## src/rtl/regfile_mp.sv

```systemverilog
// Multi-port register file: two write ports (B wins on a collision), NRD combinational read ports, and a scrub sequencer.
// Latency: reads are combinational. Writes land on the posedge. With BYPASS, write data is forwarded to matching reads in the same cycle.
// Backpressure: ready is low while the scrubber owns the array. Writes are dropped during that time and reads return zero.
module regfile_mp #(
  parameter int DATA_W   = 32,
  parameter int ADDR_W   = 5,
  parameter int NRD      = 2,
  parameter bit BYPASS   = 1'b1,
  parameter bit ZERO_REG = 1'b1
) (
  input  logic                  clk,
  input  logic                  rst,
  input  logic                  clear,
  output logic                  ready,
  input  logic [1:0]            we,
  input  logic [2*ADDR_W-1:0]   waddr,
  input  logic [2*DATA_W-1:0]   wdata,
  input  logic [NRD*ADDR_W-1:0] raddr,
  output logic [NRD*DATA_W-1:0] rdata,
  output logic                  conflict
);

  localparam int DEPTH = 1 << ADDR_W;
  localparam logic [ADDR_W-1:0] LAST_ENTRY = '1;

  typedef enum logic {
    CLEAR = 1'b0,
    READY = 1'b1
  } stateT;

  stateT             state;
  stateT             stateNext;
  logic [ADDR_W-1:0] scrubCnt;
  logic [ADDR_W-1:0] scrubCntNext;
  logic              isReady;

  logic [DATA_W-1:0] mem [DEPTH];

  logic [ADDR_W-1:0] waddrA;
  logic [ADDR_W-1:0] waddrB;
  logic [DATA_W-1:0] wdataA;
  logic [DATA_W-1:0] wdataB;
  logic              dropA;
  logic              dropB;
  logic              wrA;
  logic              wrB;
  logic              conflictNext;

  assign waddrA = waddr[ADDR_W-1:0];
  assign waddrB = waddr[2*ADDR_W-1:ADDR_W];
  assign wdataA = wdata[DATA_W-1:0];
  assign wdataB = wdata[2*DATA_W-1:DATA_W];

  assign isReady = (state == READY);

  // A write to entry 0 is discarded when entry 0 is hardwired to zero.
  assign dropA = ZERO_REG && (waddrA == '0);
  assign dropB = ZERO_REG && (waddrB == '0);

  // Effective writes. These qualify storage, bypass and conflict detection alike.
  assign wrA = isReady && we[0] && !dropA;
  assign wrB = isReady && we[1] && !dropB;

  // A conflict is only real when both ports would actually land on the same entry.
  assign conflictNext = wrA && wrB && (waddrA == waddrB);

  // State and scrub counter registers. Reset restarts the scrub from entry 0.
  always_ff @(posedge clk or posedge rst) begin
    if (rst) begin
      state    <= CLEAR;
      scrubCnt <= '0;
    end else begin
      state    <= stateNext;
      scrubCnt <= scrubCntNext;
    end
  end

  // Next-state logic. The scrub walks every entry once, then hands the array over. A clear request while READY restarts it.
  always_comb begin
    stateNext    = state;
    scrubCntNext = scrubCnt;
    ready        = 1'b0;
    case (state)
      CLEAR: begin
        scrubCntNext = scrubCnt + 1'b1;
        if (scrubCnt == LAST_ENTRY) begin
          stateNext = READY;
        end
      end
      READY: begin
        ready = 1'b1;
        if (clear) begin
          stateNext    = CLEAR;
          scrubCntNext = '0;
        end
      end
      default: begin
        stateNext    = CLEAR;
        scrubCntNext = '0;
      end
    endcase
  end

  // One-cycle conflict flag for the cycle after a colliding write.
  always_ff @(posedge clk or posedge rst) begin
    if (rst) begin
      conflict <= 1'b0;
    end else begin
      conflict <= conflictNext;
    end
  end

  // Array update. The scrubber zeroes one entry per edge; otherwise port A then port B, so B wins on a shared address.
  always_ff @(posedge clk) begin
    if (!isReady) begin
      mem[scrubCnt] <= '0;
    end else begin
      if (wrA) begin
        mem[waddrA] <= wdataA;
      end
      if (wrB) begin
        mem[waddrB] <= wdataB;
      end
    end
  end

  for (genvar i = 0; i < NRD; i++) begin : gRead
    logic [ADDR_W-1:0] ra;
    logic [DATA_W-1:0] rd;

    assign ra = raddr[i*ADDR_W +: ADDR_W];

    // Read mux: zero while scrubbing or for a hardwired entry 0, otherwise forward in-flight data (B before A), else stored data.
    always_comb begin
      rd = mem[ra];
      if (!isReady) begin
        rd = '0;
      end else if (ZERO_REG && (ra == '0)) begin
        rd = '0;
      end else if (BYPASS && wrB && (waddrB == ra)) begin
        rd = wdataB;
      end else if (BYPASS && wrA && (waddrA == ra)) begin
        rd = wdataA;
      end
    end

    assign rdata[i*DATA_W +: DATA_W] = rd;
  end

endmodule

```

## config.mk

```make
export PLATFORM = ihp-sg13g2
export DESIGN_NAME = regfile_mp
export DESIGN_NICKNAME = d
export VERILOG_FILES = /design/src/rtl/regfile_mp.sv
export SDC_FILE = /design/constraint.sdc
export NUM_CORES = 2
export LEC_CHECK = 0
export ABC_CLOCK_PERIOD_IN_PS = 1750
export BUFFER_PORTS_ARGS = -buffer_cell sg13g2_buf_2
export CELL_PAD_IN_SITES_DETAIL_PLACEMENT = 0
export CELL_PAD_IN_SITES_GLOBAL_PLACEMENT = 1
export CORE_MARGIN = 22
export CORE_UTILIZATION = 49
export CTS_BUF_LIST = sg13g2_buf_4 sg13g2_buf_8
export DETAILED_ROUTE_END_ITERATION = 8
export GPL_TIMING_DRIVEN = 0
export PLACE_DENSITY_LB_ADDON = 0.1
export SLEW_MARGIN = 30
export SYNTH_ARGS = -nofsm -noshare
export SYNTH_HDL_FRONTEND = slang
export SYNTH_SLANG_ARGS = --single-unit
```

## constraint.sdc

```tcl
create_clock -name clk -period 1.75 [get_ports clk]
set_clock_uncertainty 0.2 [all_clocks]
set_input_delay 0.2625 -clock clk [delete_from_list [all_inputs] [get_ports clk]]
set_output_delay 0.2625 -clock clk [all_outputs]
set_load 0.02 [all_outputs]
```

## ihp-sg13g2_excerpts/config.mk

```make
# Excerpt of ihp-sg13g2/config.mk
# A value set with ?= is a default, which the design's own settings replace.
export DONT_USE_CELLS += \
sg13g2_lgcp_1 \
sg13g2_sighold \
sg13g2_slgcp_1 \
sg13g2_dfrbp_2
export IO_PLACER_V ?= Metal2
export IO_PLACER_H ?= Metal3
export MIN_ROUTING_LAYER    ?= Metal2
export MAX_ROUTING_LAYER    ?= Metal5
```

## ihp-sg13g2_excerpts/tech.lef

```lef
# Excerpt of ihp-sg13g2/lef/sg13g2_tech.lef
LAYER Metal2
  TYPE ROUTING ;
  DIRECTION VERTICAL ;
  PITCH 0.48 ;
  WIDTH 0.20 ;
END Metal2
LAYER Metal3
  TYPE ROUTING ;
  DIRECTION HORIZONTAL ;
  PITCH 0.42 ;
  WIDTH 0.20 ;
END Metal3
LAYER Metal4
  TYPE ROUTING ;
  DIRECTION VERTICAL ;
  PITCH 0.48 ;
  WIDTH 0.20 ;
END Metal4
LAYER Metal5
  TYPE ROUTING ;
  DIRECTION HORIZONTAL ;
  PITCH 0.42 ;
  WIDTH 0.20 ;
END Metal5
# Excerpt of ihp-sg13g2/lef/sg13g2_stdcell.lef
SITE CoreSite
  CLASS CORE ;
  SIZE 0.48 BY 3.78 ;
END CoreSite
```

## ihp-sg13g2_excerpts/setRC.tcl

```tcl
# Excerpt of ihp-sg13g2/setRC.tcl
# kohm/um and pF/um, for estimates until the routed wires are extracted.
set_layer_rc -layer Metal2 -resistance 2.53519E-03 -capacitance 1.69121E-04
set_layer_rc -layer Metal3 -resistance 1.54329E-03 -capacitance 1.82832E-04
set_layer_rc -layer Metal4 -resistance 6.31424E-04 -capacitance 1.66454E-04
set_layer_rc -layer Metal5 -resistance 6.84051E-04 -capacitance 8.57431E-05
set_wire_rc -signal -resistance 2.07259E-03 -capacitance 1.73072E-04
set_wire_rc -clock -resistance 2.48603E-03 -capacitance 1.44812E-04
```

## ihp-sg13g2_excerpts/cells.lib

```liberty
/* Excerpt of the cell library that the flow read, with its values unchanged. It holds, for a
   selection of cell families, the type with the most total area after synthesis. It also covers
   part of the worst setup path after synthesis. Some of that path's arcs have their delay table, in
   full. Of an arc's conditions, only those that set its delay on the path are kept. Further tables
   are examples, with their first few index points only. Everything else is left out. */
/* ihp-sg13g2/lib/sg13g2_stdcell_typ_1p20V_25C.lib */
library (sg13g2_stdcell_typ_1p20V_25C) {
  delay_model : table_lookup;
  capacitive_load_unit (1,pf);
  leakage_power_unit : "1pW";
  time_unit : "1ns";
  voltage_unit : "1V";
  nom_temperature : 25;
  nom_voltage : 1.2;
  operating_conditions (sg13g2_stdcell_typ_1p20V_25C) {
    process : 1;
    temperature : 25;
    voltage : 1.2;
  }
  power_lut_template (POWER_7x7ds1) {
    variable_1 : input_transition_time;
    variable_2 : total_output_net_capacitance;
  }
  lu_table_template (TIMING_DELAY_7x7ds1) {
    variable_1 : input_net_transition;
    variable_2 : total_output_net_capacitance;
  }
  power_lut_template (passive_POWER_7x1ds1) {
    variable_1 : input_transition_time;
  }
  cell (sg13g2_a21o_1) {
    area : 12.7008;
    pin (X) {
      direction : "output";
      function : "((A1*A2)+B1)";
      timing () {
        related_pin : "A1";
        timing_sense : positive_unate;
        timing_type : combinational;
        when : "!B1";
        cell_fall (TIMING_DELAY_7x7ds1) {
          index_1 ("0.0186, 0.0966, 0.174, 0.3294, 0.6408, 1.263, 2.5074");
          index_2 ("0.001, 0.0234, 0.039, 0.0648, 0.108, 0.18, 0.3");
          values ( \
            "0.0920313, 0.15567, 0.191379, 0.249237, 0.345431, 0.50541, 0.771917", \
            "0.121914, 0.18623, 0.222115, 0.27992, 0.376049, 0.536137, 0.802504", \
            "0.142003, 0.208081, 0.244239, 0.302252, 0.39852, 0.558587, 0.824769", \
            "0.171254, 0.24099, 0.277612, 0.336056, 0.432499, 0.592608, 0.85904", \
            "0.209216, 0.28636, 0.324124, 0.382978, 0.479533, 0.63979, 0.906487", \
            "0.254496, 0.345753, 0.386177, 0.447115, 0.543385, 0.703412, 0.970003", \
            "0.310362, 0.422948, 0.468375, 0.53322, 0.633791, 0.795325, 1.06228" \
          );
        }
      }
    }
    pin (A1) {
      direction : "input";
      capacitance : 0.00271758;
    }
    pin (A2) {
      direction : "input";
      capacitance : 0.00280734;
    }
    pin (B1) {
      direction : "input";
      capacitance : 0.00263163;
    }
  }
  cell (sg13g2_buf_2) {
    area : 9.072;
    pin (X) {
      direction : "output";
      function : "A";
      timing () {
        related_pin : "A";
        timing_sense : positive_unate;
        timing_type : combinational;
        cell_rise (TIMING_DELAY_7x7ds1) {
          index_1 ("0.0186, 0.0966, 0.174, 0.3294, 0.6408, 1.263, 2.5074");
          index_2 ("0.001, 0.0468, 0.078, 0.1296, 0.216, 0.36, 0.6");
          values ( \
            "0.0560683, 0.126202, 0.169967, 0.241918, 0.362315, 0.562233, 0.895548", \
            "0.0935084, 0.164723, 0.20844, 0.280341, 0.400506, 0.601202, 0.934418", \
            "0.117733, 0.190429, 0.234213, 0.306203, 0.42641, 0.626761, 0.960431", \
            "0.152792, 0.229717, 0.272788, 0.344359, 0.46425, 0.664215, 0.997503", \
            "0.200937, 0.287749, 0.330368, 0.401223, 0.520785, 0.719891, 1.05289", \
            "0.26609, 0.368462, 0.411913, 0.48229, 0.601108, 0.800279, 1.13212", \
            "0.354724, 0.48041, 0.528316, 0.600564, 0.719995, 0.917843, 1.24889" \
          );
        }
      }
    }
    pin (A) {
      direction : "input";
      capacitance : 0.00261926;
    }
  }
  cell (sg13g2_dfrbpq_1) {
    area : 48.9888;
    cell_leakage_power : 510.516;
    pin (Q) {
      direction : "output";
      function : "IQ";
    }
    pin (CLK) {
      direction : "input";
      capacitance : 0.00276968;
      internal_power () {
        rise_power (passive_POWER_7x1ds1) {
          index_1 ("0.0186, 0.0966, 0.174");
          values ( \
            "0.0110468, 0.0106605, 0.0106869" \
          );
        }
      }
    }
    pin (D) {
      direction : "input";
      capacitance : 0.00141962;
    }
    pin (RESET_B) {
      direction : "input";
      capacitance : 0.00508666;
    }
    ff (IQ,IQN) {
      clear : "RESET_B'";
      clocked_on : "CLK";
      next_state : "D";
    }
  }
  cell (sg13g2_mux2_1) {
    area : 18.144;
    cell_leakage_power : 246.339;
    pin (X) {
      direction : "output";
      function : "(!S*A0)+(S*A1)";
      internal_power () {
        related_pin : "S";
        rise_power (POWER_7x7ds1) {
          index_1 ("0.0186, 0.0966");
          index_2 ("0.001, 0.0234, 0.039");
          values ( \
            "0.00907677, 0.00945737, 0.00948487", \
            "0.00898543, 0.00934673, 0.00940513" \
          );
        }
      }
    }
    pin (A0) {
      direction : "input";
      capacitance : 0.00278055;
    }
    pin (A1) {
      direction : "input";
      capacitance : 0.00288461;
    }
    pin (S) {
      direction : "input";
      capacitance : 0.00505031;
    }
  }
  cell (sg13g2_nand2_1) {
    area : 7.2576;
    cell_leakage_power : 81.2456;
    pin (Y) {
      direction : "output";
      function : "!(A*B)";
    }
    pin (A) {
      direction : "input";
      capacitance : 0.00288593;
    }
    pin (B) {
      direction : "input";
      capacitance : 0.00297812;
    }
  }
}
```

; Use of the excerpt's cells after synthesis
[synth_cell_usage]
columns = lib_cell, n, area_um2
row1 = dfrbpq_1, 1031, 50507.5
row2 = mux2_1, 1309, 23750.5
row3 = nand2_1, 1238, 8984.9
row4 = buf_2, 344, 3120.8
row5 = a21o_1, 214, 2718.0
row6 = types not in the excerpt (34), 3141, 44256.2
row7 = total, 7277, 133337.8

; Worst setup path after synthesis, arc by arc
; No wires, ideal clock.
[synth_path_start]
path_kind = input port to output port
port_arrival_ns = 0.2625
[synth_arcs]
columns = lib_cell, pins, edge_in_out, in_slew_ns, output_load_pF, cell_delay_ns, out_arrival_ns
row1 = buf_2, A -> X, rise -> rise, 0.0000, 0.0180, 0.0731, 0.3356
row2 = buf_8, A -> X, rise -> rise, 0.0474, 0.0399, 0.0852, 0.4207
row3 = buf_4, A -> X, rise -> rise, 0.0344, 0.0769, 0.1414, 0.5622
row4 = buf_4, A -> X, rise -> rise, 0.0913, 0.0936, 0.1864, 0.7486
row5 = mux4_1, S0 -> X, rise -> fall, 0.1074, 0.0030, 0.2453, 0.9939
row6 = a22oi_1, A2 -> Y, fall -> rise, 0.0390, 0.0031, 0.0817, 1.0757
row7 = nand4_1, D -> Y, rise -> fall, 0.0708, 0.0027, 0.1141, 1.1898
row8 = a21o_1, A1 -> X, fall -> fall, 0.0849, 0.0200, 0.1719, 1.3617
[synth_path_end]
arrival_ns = 1.3617
required_ns = 1.2875
path_slack_ns = -0.0742

==> impl_metrics.toml <==
[worst_setup_path]
worstPathRequired_ns = 1.29
worstPathArrival_ns = 2.39
critical_path_class = "input port to output port"
cp-end-kind = "output port"
cpMostUsedCell = "buf_4"
worst_path_max_delay_cell = "nand4_1"
critPathMaxFanout = 8
path_cells = "buf_4 -> buf_8 -> buf_4 -> buf_4 -> mux4_1 -> a22oi_1 -> nand4_1 -> nand3_1 -> o21ai_1 -> buf_2"
cp_top_family = "buffers and inverters"
critPathMaxStageDelay_ns = 0.42
critPathLaunchType = "input port"
crit_buf_inv = 5

[synth]
syn_area_um2 = 133000
yosys_register_bits = 1031
ys.flop_type = "dfrbpq_1"
yosysWarnings = 1
synth_top_area_share_pct = 37.9
synth_cell_types = 39
synth_area_leaders = "dfrbpq_1 (38%), mux2_1 (18%), mux4_1 (10%)"
syn_avg_cell_area_um2 = 18.3
synth_area_leader_cell = "dfrbpq_1"
ys_seq_area_share_pct = 37.9
synthCells = 7277

[cells_and_area]
layout-drive-gt1-share_pct = 18.6
syn_to_final_growth_pct = 24.6
fillCellCount = 13400
final_cell_count_no_fill = 9611
postLayoutCoreUtil_pct = 61.6
nNetsFinal = 9687

[sta]
drv_fanout = 2
hold_viol = 0
setup_viol = 1089
fmaxAchievable_mhz = 351
slew_violations = 0
post-route-period-util_pct = 163
worst_pin_slew_ns = 0.698
relSlewSlack_pct = 72.2
period_minus_slack_ns = 2.85
setup-tns-final_ns = -556.91
fin_ws_ns = -1.10
rsz0062_at_grt = "yes"

[drt]
wl_mm = 660
drt_first_pass_iters = 8
drt-metal2-wl_mm = 228
vias = 76100
wl_per_cell_um = 68.7
via_per_inst = 7.92
metal3_length_mm = 280
ant_nets = 0
metal4_length_mm = 121
drt_iter0_drc = 11100
drc = 0

[outcome]
violations = "fanout limit, setup timing"
outcome = "complete, but fails checks"

[clocking]
cts_root_buffer = "buf_8"
cts_buffers = 179
cts_max_level = 5
numClockSinks = 1031
clk_pin_slew_worst_paths_ns = 0.03
cts_buffer_depth = 4
cts_tree = "built"
clock_latency_ns = 0.52

[power]
p_per_area_nw_per_um2 = 424
intPower_mw = 51.9
swShare_pct = 26.3
total_leakage_power_nw = 7820
power_mw = 70.4
pwr-share-clk_pct = 21.1
power_switching_mw = 18.5
pwr-share-comb_pct = 26.4
ir_drop_mv = 12.3
power_frac_seq_pct = 52.5

[global_route]
overflow = 0
grt_max_degree = 17
grt_usage_pct = 25.6
grt_pass1_vias = 67400
antenna_found_initial = 7
grt_pass1_wl_mm = 816

[floorplan]
die_w_um = 566
dieArea_um2 = 320000
io_pins = 155
fp-row-count = 137
core_um2 = 270000
fp.dieH_um = 566
initial_core_util_pct = 49.4
tap_cells = 0

[placement]
gp_congestion = 0.721
placed_cells = 9191
dp_hpwl_mm = 557
portBuffers = 69

[job]
drv_cap = 0

[worst_hold_path]
hold_path_class = "input port to flop"
-- Yosys cell counts, types with 29 or more instances --
master and instances:
mux2_1 1309, nand2_1 1238, dfrbpq_1 1031, o21ai_1 906, mux4_1 361, buf_2 344
buf_4 268, buf_1 252, a21o_1 214, a22oi_1 160, buf_8 158, nand3_1 141
inv_1 124, nand4_1 113, a221oi_1 93, a21oi_1 90, nor2_1 76, and4_1 53
nor4_1 48, nor2b_1 44, and3_2 41, and2_1 29
-- cells by family after synthesis --
| logic type | count (synthesis) | share of synthesized area (%) |
|---|---|---|
| AND/OR/NAND/NOR | 1917 | 12.1 |
| other | 1 | 0.00544 |
| XOR/XNOR | 20 | 0.218 |
| AO/OA/AOI/OAI | 1476 | 11.3 |
| buffers and inverters | 1162 | 10.4 |
| multiplexers | 1670 | 28.1 |
| flip-flops | 1031 | 37.9 |
-- power groups by stage --
stage | Combinational (mW) | Sequential (mW) | Clock, mW
final | 18.6 | 37.0 | 14.9
after global routing | 18.6 | 37.1 | 15.3
after CTS | 17.2 | 36.9 | 14.3
after detailed placement | 15.0 | 37.2 | 0
after global placement | 13.4 | 37.1 | 0
after floorplan | 9.45 | 36.1 | 0
-- metal layers --
layer	part of all wire [%]	up-vias	GRT usage, %
Metal1	-	31000	-
Metal2	35	36100	49.2
Metal3	42	7676	40.2
Metal4	18	1353	11.2
Metal5	4.7	-	3.36
-- state kept, by name, indices dropped and copies added (netlist names) --
name,count
mem,1024
scrubCnt,5
conflict,1
isReady,1
-- worst register-to-register path: stages (launching register included) --
cell and delay, ns:
dfrbpq_2 0.19, buf_8 0.08, buf_16 0.07, buf_1 0.08, buf_8 0.08, buf_16 0.07
buf_8 0.07, buf_8 0.07, and3_2 0.09, buf_8 0.08, a21o_2 0.16, nor3_2 0.14
buf_8 0.12, a21o_2 0.13, buf_16 0.10, buf_16 0.07, buf_1 0.26, mux2_1 0.23
-- what timing repair did --
action / 4_1_cts / 5_1_grt
setup buffers: 120 / 42
gates cloned: 0 / 0
hold buffers: 74 / 7
pin swaps: 160 / 46
gates resized for setup: 1475 / 254
setup endpoints to repair: 1089 / 1089
hold endpoints to repair: 175 / 14
-- metrics by stage --
stage	instance area, um2	setup WS [ns]	hold slack [ns]
global route	166000	-1.13	-0.0446
detailed placement	148000	-3.05	0.0821
CTS	164000	-0.963	-0.109
global placement	142000	-1.16	0.0767
finish	166000	-1.10	0.0455
floorplan	141000	-0.0285	0.0654
-- layout by cell type, fill, tap and decap left out, types with 7 or more instances in the layout --
cell type      instances
or4_1                 15
buf_8                726
nor3_1                24
buf_2                405
mux4_1               361
and3_1                27
buf_4                328
a21oi_1               71
nand2_1             1213
nand3_1              141
antennanp              7
or3_1                  7
and2_1                27
tiehi               1024
nor4_1                44
inv_1                127
xor2_1                16
a21oi_2               31
nand2_2               26
nor3_2                23
and4_1                53
dlygate4sd3_1         81
o21ai_1              906
a22oi_1              160
nor2_1                73
nand4_1              113
mux2_1              1305
nand2b_1              17
nand3b_1               7
nor2b_1               43
a221oi_1              93
or2_1                 12
a21o_1               172
buf_1                651
and3_2                41
dfrbpq_1            1030
buf_16               144
a21o_2                43
-- area by class of cell --
| cell class | count | area [um2] | share of cell area (%) |
|---|---|---|---|
| diodes | 7 | 38.1 | 0.0229 |
| clock inverters | 5 | 29.0 | 0.0175 |
| tie cells | 1024 | 7430 | 4.47 |
| multi-input cells | 5083 | 69300 | 41.7 |
| flip-flops and latches | 1031 | 50500 | 30.4 |
| repair buffers | 1127 | 18000 | 10.8 |
| clock buffers | 182 | 4290 | 2.58 |
| plain buffers | 1026 | 15800 | 9.53 |
| inverters | 126 | 722 | 0.435 |
-- final timing paths --
| path | from | slack [ns] | cells past startpoint | endpoint |
|---|---|---|---|---|
| worst min-delay path | waddr[2] | 0.05 | 7 | mem[31][0] |
| worst min register to register | mem[0][13] | 0.10 | 1 | mem[0][13] |
| min in group asynchronous | rst | 0.30 | 3 | isReady |
| max in group asynchronous | rst | 1.03 | 3 | scrubCnt[4] |
| worst max register to register | isReady | -0.68 | 17 | mem[28][23] |
| worst max-delay path | raddr[7] | -1.10 | 10 | rdata[42] |
No activity file was read; power rests on OpenSTA's default activity.
